--- src/rtl/synapse_spike_scheduler.sv ---
// Latches spikes per line and dispatches one weighted event per accepted cycle, round-robin, each time step.
// First event is presented the cycle after step_start; syn_ready=0 holds the presented event stable.
module synapse_spike_scheduler #(
    parameter int                 N_IN    = 8,
    parameter int                 IDX_W   = 3,
    parameter logic [N_IN*16-1:0] WEIGHTS = {N_IN{16'h051f}}
) (
    input  logic             clk,
    input  logic             rst,
    input  logic [N_IN-1:0]  spike_in,
    input  logic             step_start,
    input  logic             syn_ready,
    output logic             syn_valid,
    output logic [IDX_W-1:0] syn_idx,
    output logic [15:0]      syn_weight,
    output logic             step_busy,
    output logic             step_done,
    output logic             dropped,
    input  logic             clr_dropped
);

    typedef enum logic [1:0] {
        S_IDLE,
        S_DISPATCH,
        S_DONE
    } state_t;

    state_t            state_q, state_d;
    logic [N_IN-1:0]   pending_q, pending_d;
    logic [N_IN-1:0]   active_q, active_d;
    logic [IDX_W-1:0]  rr_ptr_q, rr_ptr_d;
    logic              dropped_q, dropped_d;

    logic [IDX_W-1:0]  pick_idx;
    logic [N_IN-1:0]   active_after;
    logic              snap;
    logic              xfer;

    // First set bit of act at or after ptr, wrapping from N_IN-1 back to 0.
    function automatic logic [IDX_W-1:0] rr_pick(input logic [N_IN-1:0] act,
                                                 input logic [IDX_W-1:0] ptr);
        logic [IDX_W-1:0] pick;
        logic             found;
        int               j;
        pick  = '0;
        found = 1'b0;
        for (int k = 0; k < N_IN; k++) begin
            j = int'(ptr) + k;
            if (j >= N_IN) begin
                j = j - N_IN;
            end
            if (!found && act[j]) begin
                found = 1'b1;
                pick  = IDX_W'(j);
            end
        end
        return pick;
    endfunction

    assign pick_idx     = rr_pick(active_q, rr_ptr_q);
    assign active_after = active_q & ~(N_IN'(1) << pick_idx);
    assign syn_valid    = (state_q == S_DISPATCH) && (active_q != '0);
    assign syn_idx      = syn_valid ? pick_idx : '0;
    assign syn_weight   = syn_valid ? WEIGHTS[16*pick_idx +: 16] : 16'h0000;
    assign step_busy    = (state_q != S_IDLE);
    assign step_done    = (state_q == S_DONE);
    assign dropped      = dropped_q;
    assign snap         = (state_q == S_IDLE) && step_start;
    assign xfer         = syn_valid && syn_ready;

    always_comb begin
        state_d   = state_q;
        active_d  = active_q;
        rr_ptr_d  = rr_ptr_q;
        pending_d = pending_q | spike_in;
        dropped_d = dropped_q;

        // Spikes arriving with the snapshot belong to this step, so they are never drops.
        if (snap) begin
            pending_d = '0;
        end
        if (!snap && ((pending_q & spike_in) != '0)) begin
            dropped_d = 1'b1;
        end else if (clr_dropped) begin
            dropped_d = 1'b0;
        end

        case (state_q)
            S_IDLE: begin
                if (step_start) begin
                    active_d = pending_q | spike_in;
                    state_d  = ((pending_q | spike_in) != '0) ? S_DISPATCH : S_DONE;
                end
            end
            S_DISPATCH: begin
                if (active_q == '0) begin
                    state_d = S_DONE;
                end else if (xfer) begin
                    active_d = active_after;
                    rr_ptr_d = (pick_idx == IDX_W'(N_IN - 1)) ? '0 : pick_idx + 1'b1;
                    if (active_after == '0) begin
                        state_d = S_DONE;
                    end
                end
            end
            S_DONE: begin
                state_d = S_IDLE;
            end
            default: begin
                state_d = S_IDLE;
            end
        endcase
    end

    always_ff @(posedge clk or posedge rst) begin
        if (rst) begin
            state_q   <= S_IDLE;
            pending_q <= '0;
            active_q  <= '0;
            rr_ptr_q  <= '0;
            dropped_q <= 1'b0;
        end else begin
            state_q   <= state_d;
            pending_q <= pending_d;
            active_q  <= active_d;
            rr_ptr_q  <= rr_ptr_d;
            dropped_q <= dropped_d;
        end
    end

endmodule

--- config.mk ---
export PLATFORM = asap7
export DESIGN_NAME = synapse_spike_scheduler
export DESIGN_NICKNAME = d
export VERILOG_FILES = /design/src/rtl/synapse_spike_scheduler.sv
export SDC_FILE = /design/constraint.sdc
export NUM_CORES = 1
export LEC_CHECK = 0
export ABC_AREA = 1
export BUFFER_PORTS_ARGS = -buffer_cell BUFx2_ASAP7_75t_R
export CAP_MARGIN = 20
export CORE_MARGIN = 1
export CORE_UTILIZATION = 50
export CORNER = BC
export CTS_CLUSTER_SIZE = 14
export DETAILED_ROUTE_END_ITERATION = 12
export GPL_TIMING_DRIVEN = 0
export PLACE_DENSITY = 0.72
export SLEW_MARGIN = 20
export SYNTH_ARGS = -nofsm -noshare
export SYNTH_HDL_FRONTEND = slang
export SYNTH_SLANG_ARGS = --single-unit
--- constraint.sdc ---
# times in ps, capacitances in fF
create_clock -name clk -period 360 [get_ports clk]
set_input_delay 54 -clock clk [delete_from_list [all_inputs] [get_ports clk]]
set_output_delay 54 -clock clk [all_outputs]
set_load 2 [all_outputs]
==> flow_metrics.tcl, run 1 <==
set metrics [dict create \
    final_area_um2 48.0 \
    hpwl_um 637 \
    tritoncts "built" \
    gp_congestion 0.570 \
    arrival_ps 324 \
    row_count 32 \
    ys_seq_area_share_pct 21.0 \
    hold_path.class "input port to register" \
    drc 0 \
    violations "setup timing" \
    yosys_warnings 1 \
    ant_nets 0 \
    cts-root-buf "BUFx2" \
    netlist_instances 342 \
    hold_viol_final 0 \
    hold_end "dropped" \
    r2r_end "state_q[0]" \
    r2r_cells 18 \
    die_x_um 10.9 \
    nets 437 \
    endpoint_kind "output pin" \
    drt_iter0_markers 72 \
    crit_required_ps 306 \
    clk_pin_slew_ps 30 \
    dr.pass1.iters 3 \
    path_class "register to output pin" \
    h-tree-depth 1 \
    io_buffer_count 26 \
    setup_slack_ps -17.9 \
    fin_crit_ps 378 \
    min_from "clr_dropped" \
    holdPathStages 3 \
    die_area_um2 119 \
    fin_skew_ps 3.32 \
    initial_core_util_pct 51.8 \
    grt-ovfl-total 0 \
    tightest_slew_ps 138 \
    path_max_fanout 8 \
    fillers 434 \
    grtUsageTotal_pct 8.27 \
    synth_area_leaders "DFFASRHQNx1 21%, NOR2x1 12%, NAND2x1 8.8%" \
    status "finished, violations left" \
    diodes 0 \
    grt_pass1_vias 2862 \
    place_ws_ps -1.79 \
    cts_buffers 3 \
    synth_area_leader_cell "DFFASRHQNx1" \
    die_h_um 10.9 \
    rrSetupSlack_ps -8 \
    cts.path.max_buffers 2 \
    start_kind "register" \
    viasPerCell 6.23 \
    final_util_pct 62.7 \
    synth_cell_types 33 \
    holdWs_ps 29.4 \
    io_pins 36 \
    grt_max_degree 23 \
    yosysTopAreaCellShare_pct 21.0 \
    fmax_ghz 2.65 \
    clock_latency_ps 36 \
    syn_area_per_cell_um2 0.116 \
    timing.rr.start "rr_ptr_q[0]" \
    setup_viol 5 \
    grt_setup_unrepaired "yes" \
    postCtsHoldBufs 0 \
    drv_cap 0 \
    relSlewSlack_pct 56.8 \
    wl_um 784 \
    dr_total_vias 3036 \
    wl_per_cell_um 1.61 \
    slew_viol_final 0 \
    drive_gt1_share_pct 32.9 \
    post-route-period-util_pct 105 \
    syn_area_um2 39.7 \
    ys_ff_latch 22 \
    grt_pass1_wl_um 1320 \
    placed_area_um2 44.7 \
    area_delta_synth_final_pct 21.0 \
    core-area_um2 76.5 \
    cts.sinks 22 \
]
[Yosys cell counts]
| cell type | instances |
|---|---|
| NOR2x1 | 56 |
| NAND2x1 | 40 |
| INVx1 | 39 |
| OAI21x1 | 29 |
| AOI21x1 | 28 |
| DFFASRHQNx1 | 22 |
| BUFx2 | 21 |
| AO21x1 | 19 |
| NAND3x1 | 11 |
| OA21x2 | 8 |
| AND2x2 | 7 |
| INVx2 | 6 |
| NOR2x2 | 6 |
| NOR3x1 | 6 |
| XOR2x2 | 5 |
| AND3x1 | 4 |
| AND4x1 | 4 |
| NAND2x2 | 4 |
| BUFx3 | 3 |
| BUFx6f | 3 |
| OAI22x1 | 3 |
| AO221x1 | 2 |
| AO22x1 | 2 |
| AO32x1 | 2 |
| NAND3x2 | 2 |
| NOR3x2 | 2 |
| XNOR2x2 | 2 |
| AND5x1 | 1 |
| INVx3 | 1 |
| OR2x2 | 1 |
| OR3x1 | 1 |
| TIEHIx1 | 1 |
| TIELOx1 | 1 |
[metal layers]
| layer | GRT usage (%) | up-vias | routed length, um |
|---|---|---|---|
| M1 | - | 1219 | - |
| M4 | 1.77 | 18 | 65 |
| M6 | 0 | 0 | 0 |
| M2 | 20.1 | 1657 | 311 |
| M5 | 1.04 | 0 | 13 |
| M3 | 16.9 | 142 | 393 |
| M7 | 0 | - | 0 |
[layout make-up]
class / count / area, um2 / area share [%]
Timing Repair Buffer: 48 / 3.89 / 8.11
Inverter: 46 / 2.14 / 4.46
Multi-Input combinational cell: 245 / 27.8 / 58.0
Clock buffer: 3 / 0.219 / 0.456
Sequential cell: 22 / 8.34 / 17.4
Buffer: 27 / 2.29 / 4.77
Tie cell: 31 / 1.36 / 2.82
Tap cell: 64 / 1.87 / 3.89
Clock inverter: 1 / 0.0729 / 0.152
[cells in the final DEF (no fill, tap or decap), types with 2 or more instances in the layout]
master       instances
AO21x1              19
NOR3x2               2
NAND2x1             27
BUFx6f               4
DFFASRHQNx1         22
OAI22x1              3
NAND3x2              3
AND2x2               7
AND3x1               4
BUFx3               26
BUFx2               47
NOR2x1              55
AO221x1              2
TIELOx1              9
AOI21x1             28
NOR2x2               7
OAI21x1             29
XNOR2x2              2
INVx1               38
OA21x2               8
INVx3                2
NOR3x1               6
NAND3x1             10
AND4x1               4
TIEHIx1             22
XOR2x2               5
AO22x1               2
NAND2x2             17
INVx2                7
AO32x1               2
[what timing repair did]
item / in CTS / in global routing
resized for setup: 10 / 13
setup endpoints to repair: 4 / 5
gates cloned: 1 / 0
hold endpoints to repair: 0 / 0
pin swaps: 17 / 17
setup buffers: 16 / 5
[stage by stage]
| step | TNS [ps] | std cells |
|---|---|---|
| floorplan | 0 | 371 |
| global placement | 0 | 461 |
| detailed placement | -1.79 | 461 |
| CTS | -36.0 | 482 |
| global route | -114 | 487 |
| finish | -51.0 | 487 |
[cell families (layout without fill, tap and decap cells)]
group	after synthesis	count (layout)	share of synthesized area [%]
buffers and inverters	73	125	11.0
XOR/XNOR	7	7	2.83
AO/OA/AOI/OAI	93	93	26.1
other	2	31	0.221
AND/OR/NAND/NOR	145	145	38.8
flip-flops	22	22	21.0
[how the worst max path moves through the flow]
stage                            end  cells past startpoint   startpoint  slack (ps)
final                     syn_idx[1]                     12  rr_ptr_q[0]         -18
after global routing      syn_idx[1]                     15  rr_ptr_q[0]         -30
after CTS                 syn_idx[1]                     14  rr_ptr_q[0]         -15
after detailed placement  state_q[0]                     20  rr_ptr_q[0]          -2
after global placement    state_q[0]                     20  rr_ptr_q[0]           3
after floorplan           state_q[0]                     16  rr_ptr_q[0]          25
[sequential cells by signal, summed over array words and instances (netlist names)]
register	flops
active_q	8
dropped	1
pending_q	8
rr_ptr_q	3
state_q	2
[critical path, stage by stage, from the launching register on]
cell and delay (ps):
DFFASRHQNx1 59, BUFx6f 21, XNOR2x2 41, NAND2x2 17, AOI21x1 13, NOR2x2 13
NOR3x2 20, NAND3x2 24, NOR2x2 15, NAND3x2 17, NAND3x1 11, AND2x2 17
BUFx3 13
Power of run 1 is left out: the tool's default activity adds up to more than one toggle a clock period on the data nets, which glitch-free logic cannot reach.
==> inputs of run 2 (changes only) <==
Settings changed: ABC_CLOCK_PERIOD_IN_PS set to 360, PLACE_DENSITY 0.72 to not set, PLACE_DENSITY_LB_ADDON set to 0.1.
==> flow_metrics.tcl, run 2 (synthesis results as in run 1) <==
set metrics [dict create \
    endpoint_kind "output pin" \
    post-route-period-util_pct 104 \
    grt_pass1_wl_um 1340 \
    start_kind "register" \
    drc 0 \
    die_x_um 10.9 \
    relSlewSlack_pct 57.0 \
    viasPerCell 6.17 \
    holdPathStages 3 \
    drt_iter0_markers 42 \
    status "finished, violations left" \
    core-area_um2 76.5 \
    setup_slack_ps -15.5 \
    cts_buffers 3 \
    setup_tns_ps -48.5 \
    final_util_pct 63.5 \
    grt_pass1_vias 2894 \
    grt_max_degree 23 \
    clock_latency_ps 36 \
    drive_gt1_share_pct 32.8 \
    postCtsHoldBufs 0 \
    initial_core_util_pct 51.8 \
    fin_crit_ps 376 \
    grt_util_m3_pct 18.2 \
    arrival_ps 322 \
    gp_congestion 0.580 \
    grt_setup_unrepaired "yes" \
    grt-ovfl-total 0 \
    io_buffer_count 26 \
    tightest_slew_ps 138 \
    slew_viol_final 0 \
    hold_path.class "input port to register" \
    io_pins 36 \
    diodes 0 \
    die_area_um2 119 \
    fin_skew_ps 3.45 \
    hpwl_um 645 \
    dr_total_vias 3049 \
    dr.pass1.iters 3 \
    busiest_layer "M2" \
    place_ws_ps -0.745 \
    cts.sinks 22 \
    setup_viol 4 \
    drv_cap 0 \
    row_count 32 \
    holdWs_ps 30.6 \
    fmax_ghz 2.66 \
    crit_required_ps 306 \
    r2r_cells 21 \
    mostFrequentLayoutCell "NOR2x1" \
    wl_um 794 \
    die_h_um 10.9 \
    nets 444 \
    top_regs "active_q (8), pending_q (8), rr_ptr_q (3)" \
    ant_nets 0 \
    clk_pin_slew_ps 29 \
    cts-root-buf "BUFx2" \
    area_delta_synth_final_pct 22.4 \
    violations "setup timing" \
    path_max_fanout 8 \
    h-tree-depth 1 \
    cts.path.max_buffers 2 \
    path_class "register to output pin" \
    grtUsageTotal_pct 8.46 \
    grt.m2_usage_pct 19.3 \
    final_cell_mix "55 x NOR2x1, 48 x BUFx2, 39 x INVx1" \
    wl_per_cell_um 1.61 \
    tritoncts "built" \
    hold_viol_final 0 \
    grt_util_m4_pct 1.64 \
]
-- run 2: cell count changes in the layout (fill, tap and decap cells not counted), moves of 2 or more --
cell | before | now
NAND2x1 | 27 | 31
NAND2x2 | 17 | 13
BUFx3 | 26 | 31
INVx2 | 7 | 5
-- run 2: timing repair --
item / 4_1_cts / 5_1_grt
gates resized for setup: 12 / 6
pin swaps: 13 / 14
endpoints found under the setup margin: 4 / 6
cloned: 1 / 0
setup buffers: 19 / 9
-- run 2: worst paths after layout --
check | start | slack, ps | to
max in group asynchronous | rst | 289 | rr_ptr_q[0]
min reg2reg | dropped | 49 | dropped
min in group asynchronous | rst | 46 | dropped
max | rr_ptr_q[0] | -16 | syn_idx[1]
max reg2reg | rr_ptr_q[0] | -10 | state_q[0]
min | clr_dropped | 31 | dropped
-- run 2: layout make-up --
| class | instances | area (um2) |
|---|---|---|
| fill | 465 | 28.0 |
| multi-input combinational | 245 | 27.6 |
| sequential | 22 | 8.34 |
| timing repair buffer | 55 | 4.58 |
| buffer | 27 | 2.38 |
| inverter | 46 | 2.14 |
| tap | 64 | 1.87 |
| tie | 31 | 1.36 |
| clock buffer | 3 | 0.219 |
| clock inverter | 1 | 0.0729 |
-- run 2: metrics by stage --
step	area (um2)	instances
after detailed placement	44.7	461
after CTS	47.4	485
final	48.6	494
after floorplan	40.9	371
after global routing	48.6	494
after global placement	44.7	461
-- run 2: routing by layer --
| metal | part of all wire [%] | wire [um] | up-vias |
|---|---|---|---|
| M5 | 1.9 | 15 | 0 |
| M7 | 0 | 0 | - |
| M6 | 0 | 0 | 0 |
| M3 | 53 | 418 | 119 |
| M2 | 39 | 311 | 1676 |
| M4 | 5.9 | 47 | 21 |
| M1 | - | - | 1233 |
-- run 2: critical path, stage by stage (launching register included) --
cell         delay [ps]
DFFASRHQNx1          58
BUFx3                20
XOR2x2               38
OAI21x1              14
AOI21x1              16
NOR2x2               14
BUFx3                16
NOR2x1                8
AOI21x1              10
NAND2x1              11
NOR2x1               10
NAND2x1              11
NOR2x1               13
NAND3x1              14
AND2x2               16
BUFx3                13
Power of run 2 is left out for the same reason.
==> inputs of run 3 (changes only) <==
Settings changed: CORE_MARGIN 1 to 1.2, MAX_ROUTING_LAYER set to M5.
==> flow_metrics.tcl, run 3 (synthesis results as in run 1) <==
set metrics [dict create \
    cpPeakStageDelay_ps 55 \
    clk_pin_slew_ps 29 \
    setup_viol 4 \
    fillers 468 \
    grt-ovfl-total 0 \
    die_area_um2 128 \
    place_ws_ps -4.72 \
    hold_viol_final 0 \
    clock_latency_ps 36 \
    row_count 32 \
    area_delta_synth_final_pct 23.0 \
    core-area_um2 76.5 \
    grt_setup_unrepaired "yes" \
    diodes 0 \
    initial_core_util_pct 51.8 \
    viasPerCell 6.04 \
    cts-root-buf "BUFx2" \
    cts.sinks 22 \
    postCtsHoldBufs 0 \
    grtUsageTotal_pct 10.2 \
    grt_pass1_vias 2885 \
    die_h_um 11.3 \
    relSlewSlack_pct 57.4 \
    fin_skew_ps 3.19 \
    cpLargestDelayFamily "simple AND/OR/NAND/NOR gates" \
    top_regs "active_q (8), pending_q (8), rr_ptr_q (3)" \
    post-route-period-util_pct 103 \
    drc 0 \
    drt_iter0_markers 42 \
    holdPathStages 3 \
    cts_buffers 3 \
    gp_congestion 0.630 \
    start_kind "register" \
    hold_path.class "input port to register" \
    status "finished, violations left" \
    r2r_cells 18 \
    violations "setup timing" \
    nets 446 \
    fin_crit_ps 372 \
    ant_nets 0 \
    endpoint_kind "output pin" \
    cp_common_cell "NAND2x2" \
    tritoncts "built" \
    dr_total_vias 2996 \
    path_max_fanout 10 \
    path_buf_inv 3 \
    slew_viol_final 0 \
    h-tree-depth 1 \
    wl_per_cell_um 1.59 \
    cp_cell_sequence "BUFx6f -> BUFx6f -> NAND2x1 -> NAND3x1 -> AOI21x1 -> NOR2x1 -> NAND3x2 -> NOR3x2 -> NAND2x2 -> NOR2x2 -> NAND2x2 -> NAND2x2 -> AND2x2 -> BUFx3" \
    final_cell_mix "54 x NOR2x1, 48 x BUFx2, 39 x INVx1" \
    hpwl_um 650 \
    mostFrequentLayoutCell "NOR2x1" \
    drive_gt1_share_pct 33.3 \
    die_x_um 11.3 \
    fmax_ghz 2.69 \
    io_buffer_count 26 \
    setup_slack_ps -12.0 \
    crit_required_ps 306 \
    path_depth 14 \
    grt_max_degree 23 \
    wl_um 790 \
    arrival_ps 318 \
    drv_cap 0 \
    tightest_slew_ps 136 \
    path_class "register to output pin" \
    holdWs_ps 30.0 \
    io_pins 36 \
    grt_pass1_wl_um 1310 \
    dr.pass1.iters 6 \
    slowest_stage "DFFASRHQNx1" \
    cts.path.max_buffers 2 \
]
-- run 3: cell types whose count changed in the layout (fill, tap and decap cells not counted) --
| cell | before | now |
|---|---|---|
| NAND3x1 | 11 | 10 |
| NOR3x1 | 5 | 6 |
| NOR3x2 | 3 | 2 |
| NOR2x1 | 55 | 54 |
| NAND3x2 | 2 | 3 |
| BUFx12f | 1 | 0 |
| NOR2x2 | 7 | 8 |
| BUFx6f | 4 | 7 |
-- run 3: cell type report --
cell class                      instances  area [um2]  area share (%)
Inverter                               46        2.14            4.39
Multi-Input combinational cell        245        27.7            56.7
Clock buffer                            3       0.219           0.448
Clock inverter                          1      0.0729           0.149
Tap cell                               64        1.87            3.83
Timing Repair Buffer                   57        4.87            9.98
Tie cell                               31        1.36            2.78
Sequential cell                        22        8.34            17.1
Buffer                                 27        2.26            4.63
-- run 3: worst paths after layout --
path | startpoint | to | slack [ps]
max in group asynchronous | rst | active_q[1] | 290
hold reg to reg | dropped | dropped | 49
min in group asynchronous | rst | dropped | 47
setup reg to reg | rr_ptr_q[0] | state_q[0] | -0.9
hold / removal | clr_dropped | dropped | 30
setup / recovery | rr_ptr_q[0] | syn_idx[2] | -12
-- run 3: metrics by stage --
step / utilization [%] / cells / TNS [ps] / area (um2)
floorplan: - / 371 / 0 / 40.9
global placement: 58.4 / 461 / -3.42 / 44.7
detailed placement: 58.4 / 461 / -4.72 / 44.7
CTS: 61.9 / 487 / -22.9 / 47.4
global route: 63.8 / 496 / -99.6 / 48.8
finish: 63.8 / 496 / -31.9 / 48.8
-- run 3: what timing repair did --
action / in CTS / in global routing
resized for setup: 7 / 12
pin swaps: 20 / 17
setup endpoints to repair: 5 / 5
setup buffers: 22 / 9
-- run 3: tightest hold or removal path, delay by kind of cell --
family                 cells  cell delay [ps]
buffers and inverters      2               14
AOI/OAI and AO/OA          1               13
-- run 3: layer usage --
metal  track usage (%)  part of all wire [%]  routed length, um
M5                1.62                   2.9                 23
M6                   -                     0                  0
M3                17.4                    54                430
M4                1.05                   6.3                 50
M2                17.4                    36                285
M7                   -                     0                  0
Power of run 3 is left out for the same reason.
